## config.mk

```make
export PLATFORM = asap7
export DESIGN_NAME = h14tx_period_scheduler
export DESIGN_NICKNAME = d
export VERILOG_FILES = /design/src/rtl/h14tx_pkg.sv /design/src/rtl/h14tx_timing_delay.sv /design/src/rtl/h14tx_period_scheduler.sv
export SDC_FILE = /design/constraint.sdc
export NUM_CORES = 1
export LEC_CHECK = 0
export ABC_AREA = 1
export ABC_CLOCK_PERIOD_IN_PS = 400
export BUFFER_PORTS_ARGS = -buffer_cell BUFx4_ASAP7_75t_R
export CAP_MARGIN = 20
export CORE_ASPECT_RATIO = 1.2
export CORE_MARGIN = 0.5
export CORE_UTILIZATION = 45
export CORNER = TC
export DETAILED_ROUTE_END_ITERATION = 8
export MAX_ROUTING_LAYER = M5
export PLACE_DENSITY_LB_ADDON = 0.25
export SLEW_MARGIN = 0
export SYNTH_ARGS = -nofsm -noshare
export SYNTH_HDL_FRONTEND = slang
export SYNTH_HIERARCHICAL = 1
export SYNTH_MINIMUM_KEEP_SIZE = 0
export SYNTH_SLANG_ARGS = --single-unit
```

## constraint.sdc

```tcl
# times in ps, capacitances in fF
create_clock -name clk -period 400 [get_ports clk]
set_clock_uncertainty 5 [all_clocks]
set_input_delay 80 -clock clk [delete_from_list [all_inputs] [get_ports clk]]
set_output_delay 80 -clock clk [all_outputs]
set_load 3 [all_outputs]
```

## src/rtl/h14tx_pkg.sv

```systemverilog
//------------------------------------------------------------------------------
// Module      : h14tx_pkg
// Description : Shared types and constants for the HDMI 1.4 TX link sequencer.
// Revision    : 1.0 - initial release
//------------------------------------------------------------------------------
`default_nettype none

package h14tx_pkg;

    typedef enum logic [2:0] {
        Control            = 3'd0,
        VideoPreamble      = 3'd1,
        VideoGuard         = 3'd2,
        VideoActive        = 3'd3,
        DataIslandPreamble = 3'd4,
        DataIslandGuard    = 3'd5,
        DataIslandActive   = 3'd6
    } period_t;

    typedef logic [1:0] ctl_t;

    localparam int c_PreambleLen = 8;
    localparam int c_GuardLen    = 2;
    localparam int c_PacketLen   = 32;
    localparam int c_LookAhead   = 10;
    localparam int c_LeadCtl     = 4;

    // {CTL3,CTL2,CTL1,CTL0}
    localparam logic [3:0] c_CtlVideoPre  = 4'b0001;
    localparam logic [3:0] c_CtlIslandPre = 4'b0101;

    typedef enum logic [2:0] {
        Ctl      = 3'd0,
        IslPre   = 3'd1,
        IslLead  = 3'd2,
        IslAct   = 3'd3,
        IslTrail = 3'd4,
        Vpre     = 3'd5,
        Vgrd     = 3'd6,
        Vact     = 3'd7
    } sched_state_t;

endpackage

`default_nettype wire

```

## src/rtl/h14tx_timing_delay.sv

```systemverilog
//------------------------------------------------------------------------------
// Module      : h14tx_timing_delay
// Description : Shift register for timing signals exposing every tap.
// Revision    : 1.0 - initial release
//------------------------------------------------------------------------------
`default_nettype none

module h14tx_timing_delay #(
    parameter int DEPTH = 10,
    parameter int WIDTH = 3
) (
    input  logic                   clk,
    input  logic                   rst_n,
    input  logic [WIDTH-1:0]       din_i,
    output logic [DEPTH*WIDTH-1:0] taps_o
);

    logic [WIDTH-1:0] stage_q [DEPTH];

    always_ff @(posedge clk or negedge rst_n) begin
        if (!rst_n) begin
            for (int i = 0; i < DEPTH; i++) begin
                stage_q[i] <= '0;
            end
        end else begin
            stage_q[0] <= din_i;
            for (int i = 1; i < DEPTH; i++) begin
                stage_q[i] <= stage_q[i-1];
            end
        end
    end

    // Tap g holds the input delayed by g+1 cycles.
    generate
        for (genvar g = 0; g < DEPTH; g++) begin : g_tap
            assign taps_o[g*WIDTH +: WIDTH] = stage_q[g];
        end
    endgenerate

endmodule

`default_nettype wire

```

## src/rtl/h14tx_period_scheduler.sv

```systemverilog
//------------------------------------------------------------------------------
// Module      : h14tx_period_scheduler
// Description : Per-cycle HDMI period/CTL sequencer with data island scheduling.
// Revision    : 1.0 - initial release
//------------------------------------------------------------------------------
`default_nettype none

module h14tx_period_scheduler
    import h14tx_pkg::*;
#(
    parameter int HBLANK   = 370,
    parameter int MAX_PKTS = 18
) (
    input  logic        clk,
    input  logic        rst_n,
    input  logic        de_i,
    input  logic        hsync_i,
    input  logic        vsync_i,
    input  logic        pkt_valid,
    output period_t     period,
    output ctl_t        ctl0,
    output ctl_t        ctl1,
    output ctl_t        ctl2,
    output logic        hsync_o,
    output logic        vsync_o,
    output logic        pkt_ack,
    output logic [4:0]  pkt_phase,
    output logic        island_first,
    output logic        err
);

    localparam int c_NpktRaw = (HBLANK - 30) / 32;
    localparam int c_Npkt    = (c_NpktRaw < MAX_PKTS) ? c_NpktRaw : MAX_PKTS;
    localparam int c_CntW    = $clog2(HBLANK + 1);
    localparam int c_PcntW   = $clog2(MAX_PKTS + 1);

    logic [c_LookAhead*3-1:0] w_taps;
    logic [c_LookAhead:0]     w_de_at;
    logic                     w_unused_taps;
    sched_state_t             w_vstate;

    h14tx_timing_delay #(.DEPTH(c_LookAhead), .WIDTH(3)) u_delay (
        .clk    (clk),
        .rst_n  (rst_n),
        .din_i  ({vsync_i, hsync_i, de_i}),
        .taps_o (w_taps)
    );

    // w_de_at[j] is DE j cycles after the output position being computed.
    generate
        for (genvar g = 0; g < c_LookAhead; g++) begin : g_win
            assign w_de_at[g] = w_taps[(c_LookAhead-1-g)*3];
        end
    endgenerate
    assign w_de_at[c_LookAhead] = de_i;
    assign w_unused_taps        = ^w_taps;

    always_comb begin
        w_vstate = Ctl;
        if (w_de_at[0])                      w_vstate = Vact;
        else if (w_de_at[1] || w_de_at[2])   w_vstate = Vgrd;
        else if (|w_de_at[c_LookAhead:3])    w_vstate = Vpre;
    end

    sched_state_t        state_q, state_d;
    logic [2:0]          gcnt_q, gcnt_d;
    logic [4:0]          phase_q, phase_d;
    logic [c_PcntW-1:0]  pcnt_q, pcnt_d;
    logic [c_CntW-1:0]   blank_cnt_q, blank_cnt_d;
    logic                done_q, done_d;
    logic                err_q, err_d;
    period_t             period_q, w_period;
    logic [3:0]          ctl_pre_q, w_ctl_pre;
    logic [1:0]          sync_q;
    logic                ack_q, w_ack, first_q, w_first;
    logic [4:0]          phase_out_q, w_phase;
    logic                w_grant;

    assign w_grant = (blank_cnt_q == c_CntW'(c_LeadCtl - 1)) && !done_q && pkt_valid
                     && (c_Npkt > 0);

    always_comb begin
        state_d   = state_q;
        gcnt_d    = gcnt_q;
        phase_d   = phase_q;
        pcnt_d    = pcnt_q;
        done_d    = done_q;
        err_d     = err_q;
        w_period  = Control;
        w_ctl_pre = '0;
        w_ack     = 1'b0;
        w_first   = 1'b0;
        w_phase   = '0;
        if (w_vstate != Ctl) begin
            // Video always wins; a pending island is cut short.
            state_d = Ctl;
            case (w_vstate)
                Vact:    w_period = VideoActive;
                Vgrd:    w_period = VideoGuard;
                default: begin
                    w_period  = VideoPreamble;
                    w_ctl_pre = c_CtlVideoPre;
                end
            endcase
            if (state_q != Ctl) begin
                err_d  = 1'b1;
                done_d = 1'b1;
            end
        end else begin
            case (state_q)
                IslPre: begin
                    w_period  = DataIslandPreamble;
                    w_ctl_pre = c_CtlIslandPre;
                    if (gcnt_q == 3'(c_PreambleLen - 1)) begin
                        state_d = IslLead;
                        gcnt_d  = '0;
                    end else begin
                        gcnt_d = gcnt_q + 3'd1;
                    end
                end
                IslLead: begin
                    w_period = DataIslandGuard;
                    if (gcnt_q == 3'(c_GuardLen - 1)) begin
                        state_d = IslAct;
                        phase_d = '0;
                        pcnt_d  = c_PcntW'(1);
                    end else begin
                        gcnt_d = gcnt_q + 3'd1;
                    end
                end
                IslAct: begin
                    w_period = DataIslandActive;
                    w_phase  = phase_q;
                    w_ack    = (phase_q == '0);
                    w_first  = (phase_q == '0) && (pcnt_q == c_PcntW'(1));
                    if (phase_q == 5'(c_PacketLen - 1)) begin
                        if (pkt_valid && (pcnt_q < c_PcntW'(c_Npkt))) begin
                            phase_d = '0;
                            pcnt_d  = pcnt_q + c_PcntW'(1);
                        end else begin
                            state_d = IslTrail;
                            gcnt_d  = '0;
                        end
                    end else begin
                        phase_d = phase_q + 5'd1;
                    end
                end
                IslTrail: begin
                    w_period = DataIslandGuard;
                    if (gcnt_q == 3'(c_GuardLen - 1)) begin
                        state_d = Ctl;
                        done_d  = 1'b1;
                    end else begin
                        gcnt_d = gcnt_q + 3'd1;
                    end
                end
                default: begin
                    if (w_grant) begin
                        state_d = IslPre;
                        gcnt_d  = '0;
                    end
                end
            endcase
        end
        // Re-arm on a new line, or after a full blanking window with no DE.
        if (w_de_at[0] || (blank_cnt_q == c_CntW'(HBLANK))) begin
            done_d = 1'b0;
        end
    end

    always_comb begin
        blank_cnt_d = blank_cnt_q + c_CntW'(1);
        if (w_de_at[0] || (blank_cnt_q == c_CntW'(HBLANK))) begin
            blank_cnt_d = '0;
        end
    end

    always_ff @(posedge clk or negedge rst_n) begin
        if (!rst_n) begin
            state_q     <= Ctl;
            gcnt_q      <= '0;
            phase_q     <= '0;
            pcnt_q      <= '0;
            blank_cnt_q <= '0;
            done_q      <= 1'b0;
            err_q       <= 1'b0;
            period_q    <= Control;
            ctl_pre_q   <= '0;
            sync_q      <= '0;
            ack_q       <= 1'b0;
            first_q     <= 1'b0;
            phase_out_q <= '0;
        end else begin
            state_q     <= state_d;
            gcnt_q      <= gcnt_d;
            phase_q     <= phase_d;
            pcnt_q      <= pcnt_d;
            blank_cnt_q <= blank_cnt_d;
            done_q      <= done_d;
            err_q       <= err_d;
            period_q    <= w_period;
            ctl_pre_q   <= w_ctl_pre;
            sync_q      <= {w_taps[(c_LookAhead-1)*3+2], w_taps[(c_LookAhead-1)*3+1]};
            ack_q       <= w_ack;
            first_q     <= w_first;
            phase_out_q <= w_phase;
        end
    end

    assign period       = period_q;
    assign ctl0         = sync_q;
    assign ctl1         = ctl_pre_q[1:0];
    assign ctl2         = ctl_pre_q[3:2];
    assign hsync_o      = sync_q[0];
    assign vsync_o      = sync_q[1];
    assign pkt_ack      = ack_q;
    assign pkt_phase    = phase_out_q;
    assign island_first = first_q;
    assign err          = err_q;

endmodule

`default_nettype wire

```

==> results.cfg, run 1 <==
[outcome]
status = finished clean

[placed_design]
portBuffers = 22
gp_congestion = 0.540
dp_cells = 495
dp_hpwl_um = 503

[clock_tree]
clock_sinks = 71
clk_pin_slew_ps = 22
clk_latency_ps = 62
cts_buffers = 9
cts_setup_buffers = 0
htreeDepth = 3
clk_path_buf_depth = 2
cts_root_buffer = BUFx4
cts_resized = 0
holdBufCountCts = 0
cts_tree = done

[floorplanning]
die_area_um2 = 134
initial_core_util_pct = 46.3
io_pins = 25
die_w_um = 10.6
die_h_um = 12.6
rows = 42
core_area_um2 = 108

[pwr]
clkPwrFrac_pct = 42.9
pwr-share-comb_pct = 8.0
powerDensity_mw_per_mm2 = 5370
ir_drop_mv = 1.94
p_int_uw = 225
power_switching_uw = 92.6
cellLeakagePower_uw = 0.0415
pwr-share-seq_pct = 49.1
power_switching_share_pct = 29.1

[global_route]
grt_pass1_vias = 2743
grt.total_usage_pct = 8.92
overflow = 0
grt_max_degree = 72
grt_pass1_wl_um = 1180

[run]
drv_cap = 0

[setup_path]
start_kind = register
r2r-start = state_q[2]
endpoint_kind = register
path_max_fanout = 7
regToRegEndpoint = pcnt_q[0]
critPathLaunch = state_q[2]
reg2reg_depth = 8
cp-endpoint = pcnt_q[0]
cp.arrival_ps = 351
rrSetupSlack_ps = 91
cp.required_ps = 442
critical_path_class = reg -> reg

[yosys]
ys_async_sr_fraction_pct = 100
syn_area_um2 = 50.2
synthFlopType = DFFASRHQNx1
ys_seq_elements = 71
synth_cell_types = 31
ys_warn_count = 33
synth-seq-area-share_pct = 53.6
synth_area_leader_cell = DFFASRHQNx1
syn_avg_cell_area_um2 = 0.155
synth_cells = 324
synthTopCellsByArea = DFFASRHQNx1, NOR2x1, OAI21x1
synth_top_area_share_pct = 53.6

[sta]
tightest_slew_ps = 173
maxSlewViolCount = 0
slew_headroom_pct = 45.8
finalCritPeriodShare_pct = 77.2
period_needed_ps = 309
setup_viol = 0
hold_viol = 0
final.setup.tns_ps = 0
rsz0062_at_grt = false
clock.fmax_mhz = 3240

[routing]
drc = 0
drt_iter0_drc = 46
viasPerCell = 5.59
wirelength_um = 681
vias = 2849
antenna_left = 0
firstDrtPassIters = 3
wl_per_cell_um = 1.34

[cells_and_area]
layoutNonFillerInstCount = 510
multi_input_area_um2 = 18.4
n_antenna_cell = 0
seq_area_um2 = 26.9
area_growth_pct = 17.9
finalNetCount = 428
drive_above_1_share_pct = 27.0
n_fill_cell = 599

[hold_path]
hp-start = hsync_i
hold_class = in -> reg
-- layout make-up --
cell class,count,area share (%)
Sequential cell,71,45.4
Multi-Input combinational cell,167,31.1
Inverter,78,7.46
Tie cell,73,5.39
Tap cell,84,4.13
Timing Repair Buffer,22,3.79
Clock buffer,13,2.44
Clock inverter,2,0.295
-- how the worst min path moves through the flow --
stage	end	slack, ps	cells after the start
after floorplan	ctl0[0]	46	1
after global placement	u_delay/taps_o[29]	47	1
after detailed placement	u_delay/taps_o[11]	47	1
after CTS	u_delay/taps_o[1]	16	1
after global routing	u_delay/taps_o[1]	13	1
final	u_delay/taps_o[1]	18	1
-- power groups by stage --
| stage | registers [µW] | logic [µW] | clock network (µW) |
|---|---|---|---|
| 6_report | 156 | 25.5 | 136 |
| 4_1_cts | 156 | 25.5 | 140 |
| 3_3_place_gp | 161 | 25.3 | 0 |
| 2_1_floorplan | 160 | 17.9 | 0 |
| 3_5_place_dp | 161 | 25.5 | 0 |
| 5_1_grt | 157 | 27.2 | 147 |
-- cells in the mapped netlist (all sizes together) (5+ instances only) --
master	number
BUF	5
NOR2	42
NAND3	10
NAND2	30
AOI21	7
DFFASRHQN	71
INV	78
OAI21	22
OA21	5
AND2	9
AND3	11
AO21	12
-- metal layers --
metal	part of all wire (%)	wire [µm]	GRT usage, %
M2	39	264	15.2
M3	53	362	13.7
M4	5.0	34	1.96
M5	2.9	20	3.00
M6	0	0	-
M7	0	0	-
-- state kept, by name, indices dropped and copies added, names as in the netlist, 2 cells and up --
| name | cells |
|---|---|
| u_delay/taps_o | 30 |
| blank_cnt_q | 9 |
| pcnt_q | 5 |
| phase_q | 5 |
| pkt_phase | 5 |
| gcnt_q | 3 |
| period | 3 |
| state_q | 3 |
| ctl0 | 2 |
| ctl_pre_q | 2 |
-- worst max-delay path, stage by stage (launching register included) --
cell	delay (ps)
DFFASRHQNx1	87
NAND2x2	35
NOR2x2	32
NAND2x2	26
AND2x4	29
NOR2x2	19
NAND3x1	27
NOR2x2	19
NOR2x2	11
-- stage by stage --
stage	utilization, %	total power, µW	hold WS, ps	area, µm²	setup slack (ps)
floorplan	-	178	46.4	53.3	109
global placement	53.2	186	46.7	57.6	71.8
detailed placement	53.2	186	46.9	57.6	69.1
CTS	54.7	322	16.0	59.2	92.4
global route	54.7	331	12.8	59.2	81.2
finish	54.7	318	18.3	59.2	91.0
-- logic make-up (layout without fill, tap and decap cells) --
family,Yosys count,in the layout,share of synthesized area [%]
AO/OA/AOI/OAI,48,48,10.4
XOR/XNOR,3,3,0.958
buffers and inverters,83,115,9.52
other,3,73,0.261
flip-flops,71,71,53.6
AND/OR/NAND/NOR,116,116,25.3
-- placed cells by master (no fill, tap or decap), types with 4 or more instances in the layout --
cell type | netlist | layout
NAND3x1 | 9 | 9
BUFx4 | 0 | 31
INVx3 | 32 | 32
NAND2x2 | 9 | 9
OR3x1 | 4 | 4
INVx1 | 41 | 41
NOR2x1 | 33 | 33
INVx2 | 5 | 5
AND3x1 | 9 | 9
OA21x2 | 5 | 5
NOR3x1 | 4 | 4
NOR2x2 | 9 | 9
AOI21x1 | 7 | 7
AO21x1 | 12 | 12
NAND2x1 | 21 | 21
AND2x2 | 8 | 8
OAI21x1 | 22 | 22
DFFASRHQNx1 | 71 | 71
TIEHIx1 | 2 | 71
Note: power is estimated with default switching activity, not from simulation.
==> run 2, diff against run 1 <==
- ABC_CLOCK_PERIOD_IN_PS: 400 -> 250
- clock period: 400 -> 250 ps (I/O delays scaled with it)
==> run 2 against run 1 <==
The flow now finishes with violations (negative setup slack); via count rose by 6.9%; die area stayed put; cell area is 12% higher; register-to-register slack lost 110 ps; critical path depth grew 2; utilization is 6.7 points higher; cell count grew 14%; maximum frequency rose by 14%; sequential share of layout area is 5.0 points lower; power up 62%.
==> results.cfg, run 2 (synthesis gave the netlist of run 1 again) <==
[outcome]
status = complete, but fails checks
violations = negative setup slack

[clock_tree]
clk_latency_ps = 62
cts_root_buffer = BUFx4
htreeDepth = 3
cts_buffers = 9
cts_tree = done
clk_path_buf_depth = 2
clk_pin_slew_ps = 21
clock_sinks = 71

[placed_design]
place_area_um2 = 63.4
dp_hpwl_um = 561
portBuffers = 22
gp_congestion = 0.548

[routing]
wirelength_um = 736
vias = 3046
antenna_left = 0
wl_per_cell_um = 1.27
viasPerCell = 5.25
firstDrtPassIters = 2
drt_iter0_drc = 46
drc = 0

[hold_path]
hold_class = in -> reg

[floorplanning]
io_pins = 25
die_h_um = 12.6
die_w_um = 10.6
core_area_um2 = 108
die_area_um2 = 134
initial_core_util_pct = 46.3
rows = 42

[setup_path]
critical_path_class = reg -> reg
rrSetupSlack_ps = -20
path_max_fanout = 3
endpoint_kind = register
start_kind = register
cp.arrival_ps = 308
cp.required_ps = 289

[cells_and_area]
final_cell_mix = DFFASRHQNx1, TIEHIx1, BUFx3, INVx1
n_antenna_cell = 0
drive_above_1_share_pct = 39.1
finalInstanceArea_um2 = 66.5
area_growth_pct = 32.4
finalNetCount = 499
largest_reg_flops = 30
n_fill_cell = 604

[sta]
tightest_slew_ps = 170
slew_headroom_pct = 47.0
clock.fmax_mhz = 3700
maxSlewViolCount = 0
hold_viol = 0
period_needed_ps = 270
timing.final.ws_setup_ps = -19.9
setup_viol = 16
finalCritPeriodShare_pct = 108
final.setup.tns_ps = -202
rsz0062_at_grt = true

[pwr]
cellLeakagePower_uw = 0.0575
ir_drop_mv = 4.19
powerDensity_mw_per_mm2 = 7770

[global_route]
overflow = 0
grt_max_degree = 72
grt.total_usage_pct = 9.82
grt_pass1_wl_um = 1300
grt_pass1_vias = 3064

[run]
drv_cap = 0
==> run 2: cell count changes in the layout (fill, tap and decap cells not counted), moves of 2 or more <==
| cell | delta |
|---|---|
| BUFx2 | +3 |
| BUFx3 | +60 |
| BUFx6f | +7 |
| INVx1 | -2 |
| NAND2x1 | -4 |
| NAND2x2 | +4 |
==> run 2: area by class of cell <==
type,count,area [µm²],share of cell area [%]
Sequential cell,71,26.9,40.5
Multi-Input combinational cell,167,19.0,28.6
Timing Repair Buffer,93,8.85,13.3
Inverter,78,4.48,6.73
Tie cell,73,3.19,4.80
Tap cell,84,2.45,3.68
Clock buffer,14,1.62,2.43
==> run 2: repair_timing <==
item	in CTS	in global routing
setup endpoints to repair	17	19
endpoints found under the hold margin	3	0
pin swaps	26	10
hold buffers	3	0
resized for setup	11	3
setup buffers	5	2
==> run 2: per-layer routing <==
metal	part of all wire [%]	up-vias	global-route usage, %	wire, µm
M2	36	1702	15.8	268
M5	2.0	0	2.45	15
M6	0	0	-	0
M7	0	-	-	0
M1	-	1238	-	-
M4	4.8	22	2.27	35
M3	57	84	16.3	416
==> run 2: final timing paths <==
check,end,from,depth (start not counted)
max,state_q[2],state_q[0],10
min,u_delay/taps_o[1],hsync_i,2
max reg2reg,state_q[2],state_q[0],10
min reg2reg,u_delay/taps_o[19],u_delay/taps_o[16],1
max in group asynchronous,u_delay/taps_o[4],rst_n,1
min in group asynchronous,ctl0[1],rst_n,1
==> run 2: where the power goes <==
part	total [µW]	switching (µW)	internal, µW	leakage [µW]
clock	222	106	116	0.00200
sequential	250	6.89	243	0.0119
combinational	45.2	29.9	15.3	0.0436
==> run 2: through the flow <==
stage	util (%)	setup WS (ps)	total power (µW)	hold slack, ps	cells
6_report	61.4	-19.9	517	5.86	580
5_1_grt	61.4	-32.2	534	1.32	580
4_1_cts	61.2	-17.8	521	3.70	579
2_1_floorplan	-	-35.4	285	23.8	394
3_3_place_gp	58.5	-22.7	300	46.6	557
3_5_place_dp	58.5	-24.4	301	46.6	557
==> run 2: critical path, cell delays in order (launching register included) <==
cell	delay (ps)
DFFASRHQNx1	73
INVx3	15
NAND2x2	17
BUFx6f	20
OAI21x1	13
NOR2x1	22
INVx1	14
OAI21x1	23
AND2x4	26
OAI21x1	11
NAND2x1	13
==> run 3, diff against run 2 <==
- ABC_CLOCK_PERIOD_IN_PS: 250 -> 340
- clock period: 250 -> 340 ps (I/O delays scaled with it)
==> run 3 against run 2 <==
The flow now finishes without violations; sequential cell count unchanged; non-clock buffer count fell by 66; hold slack gained 0.12 ps.
==> results.cfg, run 3 (synthesis gave the netlist of run 1 again) <==
[outcome]
status = finished clean

[clock_tree]
cts_resized = 0
cts_root_buffer = BUFx4
cts_tree = done
clk_pin_slew_ps = 24
cts_setup_buffers = 0
htreeDepth = 3
cts_buffers = 9
holdBufCountCts = 0
clk_latency_ps = 63
clock_sinks = 71
clk_path_buf_depth = 2

[routing]
viasPerCell = 5.36
firstDrtPassIters = 3
antenna_left = 0
wl_per_cell_um = 1.33
wirelength_um = 688
vias = 2766
drc = 0
drt_iter0_drc = 57

[floorplanning]
io_pins = 25
core_area_um2 = 108
die_area_um2 = 134
die_h_um = 12.6
rows = 42
initial_core_util_pct = 46.3
die_w_um = 10.6

[cells_and_area]
seq_area_um2 = 26.9
n_fill_cell = 614
multi_input_area_um2 = 18.4
finalNetCount = 433
largest_reg_flops = 30
n_antenna_cell = 0
area_growth_pct = 19.0
final_cell_mix = DFFASRHQNx1, TIEHIx1, INVx1, INVx3, NOR2x1
drive_above_1_share_pct = 28.0
post-route-util_pct = 55.1
layoutNonFillerInstCount = 516

[sta]
period_needed_ps = 308
tightest_slew_ps = 169
clock.fmax_mhz = 3240
timing.final.ws_setup_ps = 31.8
hold_viol = 0
maxSlewViolCount = 0
setup_viol = 0
final.setup.tns_ps = 0
finalCritPeriodShare_pct = 90.6
slew_headroom_pct = 47.1
rsz0062_at_grt = false

[setup_path]
path_max_fanout = 10
path_cells = INVx3 -> NOR2x2 -> NAND2x2 -> NOR2x2 -> NAND2x2 -> AOI21x1 -> NAND3x1 -> NOR2x2 -> NOR2x2
critPathTopFamily = simple AND/OR/NAND/NOR gates
critical_path_class = reg -> reg
worstSetupPathDepth = 9
start_kind = register
reg2reg_depth = 9
critical_path.most_common_cell = NOR2x2
slowest_stage = DFFASRHQNx1
endpoint_kind = register
cp.arrival_ps = 348
max_stage_delay_ps = 68
path_buf_inv = 1
cp.required_ps = 379

[global_route]
overflow = 0
grt_pass1_wl_um = 1200
grt_pass1_vias = 2824
grt.total_usage_pct = 9.09
grt_max_degree = 72

[pwr]
powerDensity_mw_per_mm2 = 6350
ir_drop_mv = 2.48
cellLeakagePower_uw = 0.0425

[placed_design]
dp_cells = 500
gp_congestion = 0.552
portBuffers = 22
detailedPlace.worstSlack_ps = 19.2
dp_hpwl_um = 518

[run]
drv_cap = 0

[hold_path]
worst_hold_path.num_cells = 1
hold_class = in -> reg
run 3: changes by cell type in the layout (fill, tap and decap cells not counted), sizes merged:
cell / delta
INV: +4
BUF: -68
run 3: metrics by stage:
stage / total power, µW / area [µm²] / hold WS, ps
floorplan: 210 / 53.3 / 41.8
global placement: 219 / 58.1 / 46.8
detailed placement: 219 / 58.1 / 46.6
CTS: 383 / 59.8 / 3.88
global route: 394 / 59.8 / 1.73
finish: 379 / 59.8 / 5.97
run 3: power by group:
group | switching, µW | total [µW] | internal (µW) | leakage [µW]
Combinational | 21.2 | 30.2 | 8.91 | 0.0285
Clock | 87.5 | 165 | 77.9 | 0.00207
Sequential | 5.23 | 184 | 178 | 0.0119
Total | 114 | 379 | 265 | 0.0425
run 3: cell type report:
cell class / instances / area share (%)
clock inverters: 4 / 0.561
flip-flops and latches: 71 / 45.0
inverters: 78 / 7.39
repair buffers: 27 / 4.49
tie cells: 73 / 5.34
well taps: 84 / 4.10
multi-input cells: 167 / 30.8
clock buffers: 12 / 2.29
run 3: worst paths after layout:
| check | slack [ps] | endpoint | startpoint |
|---|---|---|---|
| max | 32 | pcnt_q[0] | u_delay/taps_o[18] |
| min | 6 | u_delay/taps_o[1] | hsync_i |
| max reg2reg | 32 | pcnt_q[0] | u_delay/taps_o[18] |
| min reg2reg | 43 | u_delay/taps_o[17] | u_delay/taps_o[14] |
| max in group asynchronous | 258 | u_delay/taps_o[5] | rst_n |
| min in group asynchronous | 29 | ctl0[0] | rst_n |
run 3: routing by layer:
metal | wire length [µm] | global-route usage, % | share of wire [%]
M4 | 30 | 1.71 | 4.4
M3 | 371 | 14.5 | 54
M7 | 0 | - | 0
M6 | 0 | - | 0
M5 | 20 | 3.03 | 2.9
M2 | 265 | 15.0 | 39
